<file path="src/rtl/board_cell_store.sv">
// Registered store for one board row of CELL_W-bit cell codes.
// Clocked write port with occupancy rule, sequential clear sweep and live stone count.
module board_cell_store #(
    parameter int CELL_W    = 2,
    parameter int CELLS     = 16,
    parameter int SEL_W     = 4,
    parameter bit OVERWRITE = 1'b0
) (
    input  logic                    clk,
    input  logic                    reset,
    input  logic                    wr_en,
    input  logic [SEL_W-1:0]        wr_sel,
    input  logic [CELL_W-1:0]       wr_data,
    input  logic                    clear_req,
    input  logic [SEL_W-1:0]        rd_sel,
    output logic [CELL_W-1:0]       rd_data,
    output logic [CELLS*CELL_W-1:0] row_out,
    output logic                    wr_ack,
    output logic                    wr_reject,
    output logic                    busy,
    output logic                    clear_done,
    output logic [SEL_W:0]          stone_count,
    output logic                    full
);

    typedef enum logic {
        IDLE,
        CLEAR
    } state_t;

    localparam logic [SEL_W:0]   CELLS_V = (SEL_W+1)'(CELLS);
    localparam logic [SEL_W-1:0] LAST_IX = SEL_W'(CELLS - 1);

    state_t             state;
    logic [SEL_W-1:0]   sweep_ix;
    logic [CELL_W-1:0]  cells [CELLS];

    logic               wr_in_range;
    logic               rd_in_range;
    logic [CELL_W-1:0]  wr_cur;
    logic               wr_accept;

    assign wr_in_range = {1'b0, wr_sel} < CELLS_V;
    assign rd_in_range = {1'b0, rd_sel} < CELLS_V;
    assign wr_cur      = wr_in_range ? cells[wr_sel] : '0;
    assign wr_accept   = wr_in_range && (OVERWRITE || wr_cur == '0);

    assign rd_data = rd_in_range ? cells[rd_sel] : '0;
    assign busy    = (state == CLEAR);
    assign full    = (stone_count == CELLS_V);

    always_comb begin
        row_out = '0;
        for (int i = 0; i < CELLS; i++) begin
            row_out[i*CELL_W +: CELL_W] = cells[i];
        end
    end

    always_ff @(posedge clk or posedge reset) begin
        if (reset) begin
            state       <= IDLE;
            sweep_ix    <= '0;
            stone_count <= '0;
            wr_ack      <= 1'b0;
            wr_reject   <= 1'b0;
            clear_done  <= 1'b0;
            // NOTE: the cell array is a bank of flops that must read as empty straight
            // out of reset (row_out feeds win-check), so it is reset like any other register.
            for (int i = 0; i < CELLS; i++) begin
                cells[i] <= '0;
            end
        end else begin
            wr_ack     <= 1'b0;
            wr_reject  <= 1'b0;
            clear_done <= 1'b0;
            unique case (state)
                IDLE: begin
                    if (clear_req) begin
                        state     <= CLEAR;
                        sweep_ix  <= '0;
                        wr_reject <= wr_en;
                    end else if (wr_en) begin
                        if (wr_accept) begin
                            cells[wr_sel] <= wr_data;
                            wr_ack        <= 1'b1;
                            if (wr_cur == '0 && wr_data != '0) begin
                                stone_count <= stone_count + 1'b1;
                            end else if (wr_cur != '0 && wr_data == '0) begin
                                stone_count <= stone_count - 1'b1;
                            end
                        end else begin
                            wr_reject <= 1'b1;
                        end
                    end
                end
                CLEAR: begin
                    // The sweep owns the row: any write request is refused, clear_req ignored.
                    wr_reject       <= wr_en;
                    cells[sweep_ix] <= '0;
                    if (sweep_ix == LAST_IX) begin
                        state       <= IDLE;
                        stone_count <= '0;
                        clear_done  <= 1'b1;
                    end else begin
                        sweep_ix <= sweep_ix + 1'b1;
                    end
                end
                default: state <= IDLE;
            endcase
        end
    end

endmodule

</file>
<file path="config.mk">
export PLATFORM = ihp-sg13g2
export DESIGN_NAME = board_cell_store
export DESIGN_NICKNAME = d
export VERILOG_FILES = /design/src/rtl/board_cell_store.sv
export SDC_FILE = /design/constraint.sdc
export NUM_CORES = 1
export LEC_CHECK = 0
export BUFFER_PORTS_ARGS = -buffer_cell sg13g2_buf_2
export CAP_MARGIN = 20
export CORE_UTILIZATION = 40
export DETAILED_ROUTE_END_ITERATION = 10
export PLACE_DENSITY = 0.62
export SYNTH_ARGS = -nofsm -noshare
export SYNTH_HDL_FRONTEND = slang
export SYNTH_SLANG_ARGS = --single-unit
</file>
<file path="constraint.sdc">
create_clock -name clk -period 1.8 [get_ports clk]
set_input_delay 0.18 -clock clk [delete_from_list [all_inputs] [get_ports clk]]
set_output_delay 0.18 -clock clk [all_outputs]
set_load 0.05 [all_outputs]
</file>
==> results of run 1 <==
-- power by group --
part	switching (mW)	internal [mW]
registers	0.282	1.89
logic	1.12	0.539
clock network	0.226	0.189
-- routing by layer --
| metal | vias to the layer above | wire length [um] | track usage, % |
|---|---|---|---|
| Metal2 | 980 | 5300 | 19.5 |
| Metal5 | - | 0 | 0 |
| Metal1 | 1050 | - | - |
| Metal4 | 0 | 393 | 0.433 |
| Metal3 | 45 | 4350 | 10.8 |
-- synth_stat cells --
cell type  count
buf_1          8
inv_1          4
nand2b_1       3
nand4_1        1
dfrbpq_1      45
xor2_1         1
mux2_1         1
nor3_1         5
nand2_1       17
nor2b_1        7
buf_4          4
xnor2_1        1
or2_1         12
nand3b_1       3
nand2_2        1
a21oi_1        7
nor2_1        16
a221oi_1       3
and2_1         5
buf_16         1
and4_1         1
nor4_1         1
and3_1         2
nand3_1        7
buf_8          1
o21ai_1       69
mux4_1        12
-- area by class of cell --
cell class	instances	area, um2
repair buffers	74	642
clock inverters	3	16.3
fillers	635	5620
multi-input cells	175	1940
inverters	4	21.8
flip-flops and latches	45	2200
clock buffers	9	131
-- final timing paths --
path                                      endpoint  slack, ns                     from  cells past startpoint
setup / recovery            row_out[7]$_DFFE_PP0P_       0.23  row_out[12]$_DFFE_PP0P_                      7
setup reg to reg            row_out[7]$_DFFE_PP0P_       0.23  row_out[12]$_DFFE_PP0P_                      7
hold / removal                 wr_reject$_DFF_PP0_       0.11                    wr_en                      2
max in group asynchronous   row_out[8]$_DFFE_PP0P_       1.02                    reset                      4
hold reg to reg            row_out[30]$_DFFE_PP0P_       0.32  row_out[30]$_DFFE_PP0P_                      2
min in group asynchronous  row_out[31]$_DFFE_PP0P_       0.31                    reset                      2
-- flip-flops by register name (all words and copies together), names as in the netlist --
name,cells
wr_ack,1
sweep_ix,4
clear_done,1
row_out,32
wr_reject,1
busy,1
stone_count,5
-- layout by cell type, fill, tap and decap left out, types with 5 or more instances in the layout --
master    synthesis  routed
a21oi_1           7       7
and2_1            5       5
buf_1             8      16
buf_2             0      58
buf_4             4       9
dfrbpq_1         45      45
inv_1             4       7
mux4_1           12      12
nand2_1          17      17
nand3_1           7       7
nor2_1           16      16
nor2b_1           7       7
nor3_1            5       5
o21ai_1          69      69
or2_1            12      12
-- cells by family after synthesis --
kind of cell	share of synthesized area, %
AOI/OAI and AO/OA	16.8
muxes	10.9
xor gates and xnor gates	0.667
and+or+nand+nor	16.2
buffers and inverters	4.75
DFF	50.6
-- worst max-delay path, cell delays in order (launching register included) --
cell	delay [ns]
dfrbpq_1	0.22
or2_1	0.12
mux4_1	0.18
a221oi_1	0.20
and4_1	0.27
nand3_1	0.17
buf_1	0.16
o21ai_1	0.11
==> impl_metrics.ini, run 1 <==
[power_and_ir_drop]
ir_drop_mv = 7.75
power.total_mw = 4.24
power.density_nw_per_um2 = 856
p_leak_nw = 374

[sta]
setup_violations = 0
timing.hold.ws_ns = 0.114
max_slew.worst_pin.slew_ns = 0.380
slew_headroom_pct = 84.8
rsz0062_at_grt = false
tns_ns = 0
setup_slack_ns = 0.230
post-route-min-period_ns = 1.57
drv_fanout = 0
slew_viol_final = 0
period_share_pct = 87.2
hold_viol = 0
fmax_ghz = 0.637
finClkSkew_ns = 0.00645

[yosys]
ys_types = 27
synthCells = 238
yosysSeqAreaShare_pct = 50.6
synth_fp_nets = 252
synth.largest_area_cell = dfrbpq_1
ys_top_cells_by_area = dfrbpq_1 51%, o21ai_1 14%, mux4_1 11%, nand2_1 2.8%, nor2_1 2.7%
syn_area_um2 = 4350
synth_top_area_share_pct = 50.6
yosys_register_bits = 45
avgSynthCellArea_um2 = 18.3
yosys_warnings = 1

[routing]
drc = 0
vias = 2075
wire_per_inst_um = 32.4
drt-pass1-iter-count = 4
totalWireLength_um = 10000
drtAntennaViolNets = 0
drt_iter0_drc = 135
routed_via_density = 6.69

[die]
start_util_pct = 41.1
dieHeight_um = 139
rows = 27
fp.dieArea_um2 = 19400
tap_cells = 0
die_w_um = 139
ios = 58
core_area_um2 = 10600

[placement]
gp_congestion = 0.477
port_buffers = 57
dpl_cell_area_um2 = 4810
detailedPlace.worstSlack_ns = 0.222
placedCellCount = 298
hpwl_um = 7810

[clock_tree]
hold_buffers = 0
cts_max_level = 3
cts_post_setup_buffers_inserted = 0
post_cts_resized = 0
cts_sinks = 45
clk_pin_slew_ns = 0.05
ctsLongestPathBuffers = 2
numCtsBuffers = 9
worst_skew_pair.late_latency_ns = 0.23
cts-root-buf = buf_4
cts_tree = done

[worst_setup_path]
crit_fanout = 5
start_kind = flip-flop
arrival_ns = 1.66
criticalPathCategory = reg -> reg
end_kind = flip-flop
cp.required_ns = 1.89

[grt]
groute.usage.overall_pct = 7.39
grt-ovfl-total = 0
grt_max_degree = 9
grt_pass1_vias = 2055
antenna_found_initial = 0
grt_pass1_wl_um = 15500

[final_layout]
drive_above_1_share_pct = 21.9
utilization_pct = 46.8
antennaDiodeCount = 0
fin_cells = 310
syn2layout_area_growth_pct = 13.9
layout.nets = 323
stdcell_area_um2 = 4960

[worst_hold_path]
min_path_type = in -> reg

[status]
status = complete, no violations

[run]
drv_cap = 0
Note: power is estimated with default switching activity, not from simulation.
==> inputs of run 2 (changes only) <==
--- a/config.mk
+++ b/config.mk
@@ -8,4 +8,5 @@
 export BUFFER_PORTS_ARGS = -buffer_cell sg13g2_buf_2
 export CAP_MARGIN = 20
+export CORE_MARGIN = 24
 export CORE_UTILIZATION = 40
 export DETAILED_ROUTE_END_ITERATION = 10
==> constraint.sdc (replaced) <==
create_clock -name clk -period 1.8 [get_ports clk]
set_input_delay 0.09 -clock clk [delete_from_list [all_inputs] [get_ports clk]]
set_output_delay 0.09 -clock clk [all_outputs]
set_load 0.05 [all_outputs]
==> impl_metrics.ini, run 2 (synthesis gave the netlist of run 1 again) <==
[status]
status = complete, no violations

[grt]
grt.metal4_usage_pct = 0.0964
grt_most_used_layer = Metal2
metal2_usage_pct = 15.5
antenna_found_initial = 0
grt_pass1_vias = 2150
grt_max_degree = 9
use_metal3_pct = 10.0
groute.usage.overall_pct = 6.25
grt-ovfl-total = 0
grt_pass1_wl_um = 16100

[sta]
period_share_pct = 91.3
rsz0062_at_grt = false
timing.hold.ws_ns = 0.0170
slew_viol_final = 0
post-route-min-period_ns = 1.64
slew_headroom_pct = 83.0
tns_ns = 0
fmax_ghz = 0.609
drv_fanout = 0
setup_violations = 0
finClkSkew_ns = 0.0120
hold_viol = 0
max_slew.worst_pin.slew_ns = 0.426

[final_layout]
layout_common_cells = 69 x o21ai_1, 58 x buf_2, 45 x dfrbpq_1, 17 x nand2_1, 16 x nor2_1
drive_above_1_share_pct = 22.1
layout.nets = 320
antennaDiodeCount = 0
mostFrequentLayoutCell = o21ai_1
largest_reg_flops = 32
multi_input_area_um2 = 1940
syn2layout_area_growth_pct = 13.4
fillerInstances = 627
seq_area_um2 = 2200

[power_and_ir_drop]
combPwrFrac_pct = 39.2
switchingPower_mw = 1.64
power.share.switching_pct = 38.5
ir_drop_mv = 8.94
clkPwrFrac_pct = 9.8
seqPwrFrac_pct = 50.9
p_int_mw = 2.61
power.density_nw_per_um2 = 862
p_leak_nw = 351

[clock_tree]
ctsLongestPathBuffers = 2
cts-root-buf = buf_4
worst_skew_pair.late_latency_ns = 0.24
cts_sinks = 45
hold_buffers = 0
cts_post_setup_buffers_inserted = 0
cts_max_level = 3
cts_tree = done
clk_pin_slew_ns = 0.06
post_cts_resized = 0
numCtsBuffers = 9

[routing]
wire_per_inst_um = 34.6
vias = 2133
drc = 0
wl_metal3_um = 4730
totalWireLength_um = 10600
drt-pass1-iter-count = 4
routed_via_density = 6.95
drtAntennaViolNets = 0
drt_iter0_drc = 171
metal4_length_um = 476
wl_metal2_um = 5370

[worst_hold_path]
hp-start = wr_en
min_path_type = in -> reg
min_to = wr_reject$_DFF_PP0_
min_path_cells = 2

[die]
fp.dieArea_um2 = 23200
start_util_pct = 42.5
rows = 26
core_area_um2 = 10200
dieHeight_um = 152
die_w_um = 152
ios = 58
tap_cells = 0

[worst_setup_path]
reg2reg_depth = 7
crit_fanout = 8
r2r-end = row_out[6]$_DFFE_PP0P_
rr_startpoint = row_out[14]$_DFFE_PP0P_
criticalPathCategory = reg -> reg
cp.required_ns = 1.90
end_kind = flip-flop
start_kind = flip-flop
arrival_ns = 1.74
rrSetupSlack_ns = 0.16

[placement]
hpwl_um = 8260
gp_congestion = 0.516
port_buffers = 57

[run]
drv_cap = 0
## run 2: critical path: stages (launching register included)
cell and delay [ns]:
dfrbpq_1 0.22, or2_1 0.12, mux4_1 0.19, a221oi_1 0.25, and4_1 0.28, nand3_1 0.10
buf_1 0.20, o21ai_1 0.13
## run 2: area by class of cell
class	instances	area share, %
Inverter	4	0.441
Timing Repair Buffer	71	12.6
Sequential cell	45	44.7
Clock buffer	9	2.65
Clock inverter	3	0.331
Multi-Input combinational cell	175	39.3
## run 2: worst max path at each step
stage	start	endpoint	cells past startpoint	slack, ns
2_1_floorplan	row_out[14]$_DFFE_PP0P_	row_out[28]$_DFFE_PP0P_	8	0.29
3_3_place_gp	row_out[14]$_DFFE_PP0P_	row_out[6]$_DFFE_PP0P_	7	0.22
3_5_place_dp	wr_sel[1]	row_out[14]$_DFFE_PP0P_	8	0.19
4_1_cts	row_out[14]$_DFFE_PP0P_	row_out[6]$_DFFE_PP0P_	7	0.16
5_1_grt	row_out[14]$_DFFE_PP0P_	row_out[6]$_DFFE_PP0P_	7	0.008
6_report	row_out[14]$_DFFE_PP0P_	row_out[6]$_DFFE_PP0P_	7	0.16
## run 2: stage by stage
| step | power, mW | setup WS [ns] | std cells | instance area [um2] | util (%) |
|---|---|---|---|---|---|
| after CTS | 4.28 | 0.159 | 307 | 4940 | 48.2 |
| after detailed placement | 3.87 | 0.194 | 295 | 4790 | 46.8 |
| after global placement | 3.85 | 0.225 | 295 | 4790 | 46.8 |
| after floorplan | 3.31 | 0.290 | 238 | 4350 | - |
| after global routing | 4.47 | 0.00816 | 307 | 4940 | 48.2 |
| final | 4.25 | 0.157 | 307 | 4940 | 48.2 |
## run 2: power by group through the flow
stage	clock (mW)	combinational, mW	sequential [mW]
2_1_floorplan	0	0.659	2.65
3_3_place_gp	0	1.68	2.17
3_5_place_dp	0	1.69	2.18
4_1_cts	0.426	1.69	2.16
5_1_grt	0.465	1.79	2.21
6_report	0.418	1.67	2.16
## run 2: routing by layer
| layer | part of all wire, % | vias up |
|---|---|---|
| Metal1 | - | 1048 |
| Metal2 | 51 | 1008 |
| Metal3 | 44 | 71 |
| Metal4 | 4.5 | 6 |
| Metal5 | 0.50 | - |
==> inputs of run 3 (changes only) <==
- CORE_UTILIZATION: 40 -> 50
- PLACE_DENSITY: 0.62 -> 0.75
==> impl_metrics.ini, run 3 (synthesis gave the netlist of run 1 again) <==
[power_and_ir_drop]
power.density_nw_per_um2 = 859
p_int_mw = 2.61
seqPwrFrac_pct = 50.9
switchingPower_mw = 1.63
power.share.switching_pct = 38.5
ir_drop_mv = 6.73
clkPwrFrac_pct = 9.7
combPwrFrac_pct = 39.4
p_leak_nw = 248

[worst_setup_path]
rrSetupSlack_ns = 0.16
critPathLaunch = row_out[14]$_DFFE_PP0P_
cp-endpoint = row_out[13]$_DFFE_PP0P_
arrival_ns = 1.73
start_kind = flip-flop
end_kind = flip-flop
cp.required_ns = 1.89
rr_startpoint = row_out[14]$_DFFE_PP0P_
r2r-end = row_out[13]$_DFFE_PP0P_
crit_fanout = 8
reg2reg_depth = 7
criticalPathCategory = reg -> reg

[placement]
port_buffers = 57
gp_congestion = 0.533
hpwl_um = 7940
dpl_cell_area_um2 = 4800

[clock_tree]
cts-root-buf = buf_4
cts_post_setup_buffers_inserted = 0
clk_pin_slew_ns = 0.05
numCtsBuffers = 9
hold_buffers = 0
ctsLongestPathBuffers = 2
cts_tree = done
cts_sinks = 45
worst_skew_pair.late_latency_ns = 0.23
cts_max_level = 3
post_cts_resized = 0

[routing]
drt-pass1-iter-count = 4
vias = 2072
wire_per_inst_um = 32.7
drtAntennaViolNets = 0
routed_via_density = 6.71
drt_iter0_drc = 219
totalWireLength_um = 10100
drc = 0

[sta]
post-route-min-period_ns = 1.64
max_slew.worst_pin.slew_ns = 0.472
drv_fanout = 0
finClkSkew_ns = 0.00556
setup_violations = 0
fmax_ghz = 0.609
tns_ns = 0
rsz0062_at_grt = false
hold_viol = 0
period_share_pct = 91.2
timing.hold.ws_ns = 0.0341
slew_headroom_pct = 81.2
slew_viol_final = 0

[final_layout]
drive_above_1_share_pct = 21.7
stdcell_area_um2 = 4950
largest_reg_flops = 32
layout_common_cells = 69 x o21ai_1, 57 x buf_2, 45 x dfrbpq_1, 17 x nand2_1
syn2layout_area_growth_pct = 13.7
layout.nets = 322
utilization_pct = 58.6
mostFrequentLayoutCell = o21ai_1
antennaDiodeCount = 0

[grt]
grt_max_degree = 9
groute.usage.overall_pct = 7.14
grt-ovfl-total = 0
antenna_found_initial = 0
grt_pass1_vias = 2134
grt_pass1_wl_um = 15400

[run]
drv_cap = 0

[die]
core_area_um2 = 8450
fp.dieArea_um2 = 20000
die_w_um = 141
start_util_pct = 51.5
dieHeight_um = 141
rows = 24
tap_cells = 0
ios = 58

[worst_hold_path]
min_path_type = in -> reg

[status]
status = complete, no violations
## run 3: changes by cell type in the layout (fill, tap and decap cells not counted)
| cell | change |
|---|---|
| buf_2 | -1 |
| buf_1 | +3 |
## run 3: through the flow
stage | power [mW] | setup slack [ns] | instances
global route | 4.46 | 0.00167 | 309
global placement | 3.83 | 0.271 | 297
finish | 4.25 | 0.159 | 309
detailed placement | 3.86 | 0.208 | 297
floorplan | 3.31 | 0.290 | 238
CTS | 4.27 | 0.181 | 309
## run 3: area by class of cell
| cell class | count | area, um2 |
|---|---|---|
| fillers | 444 | 3500 |
| flip-flops and latches | 45 | 2200 |
| multi-input cells | 175 | 1940 |
| repair buffers | 73 | 633 |
| clock buffers | 9 | 131 |
| inverters | 4 | 21.8 |
| clock inverters | 3 | 16.3 |
## run 3: worst min-delay path by stage
stage	endpoint	from	cells after the start	slack, ns
floorplan	wr_reject$_DFF_PP0_	wr_en	1	0.18
global placement	wr_reject$_DFF_PP0_	wr_en	2	0.26
detailed placement	wr_reject$_DFF_PP0_	wr_en	2	0.27
CTS	wr_reject$_DFF_PP0_	wr_en	2	0.01
global route	wr_reject$_DFF_PP0_	wr_en	2	0.02
finish	wr_reject$_DFF_PP0_	wr_en	2	0.03
## run 3: routing by layer
metal	part of all wire, %	track usage, %	vias up	wire length [um]
Metal1	-	-	1047	-
Metal2	51	18.0	949	5150
Metal5	0.30	0	-	30
Metal4	5.8	0.539	3	589
Metal3	43	10.9	73	4330
## run 3: critical path, cell delays in order, from the launching register on
cell	delay, ns
dfrbpq_1	0.21
or2_1	0.12
mux4_1	0.19
a221oi_1	0.26
and4_1	0.29
nand3b_1	0.11
buf_1	0.18
o21ai_1	0.14
## run 3: power groups by stage
stage,clock (mW),combinational (mW),sequential (mW)
after global routing,0.459,1.79,2.21
after CTS,0.427,1.69,2.16
after floorplan,0,0.659,2.65
after global placement,0,1.66,2.17
after detailed placement,0,1.68,2.18
final,0.414,1.67,2.16
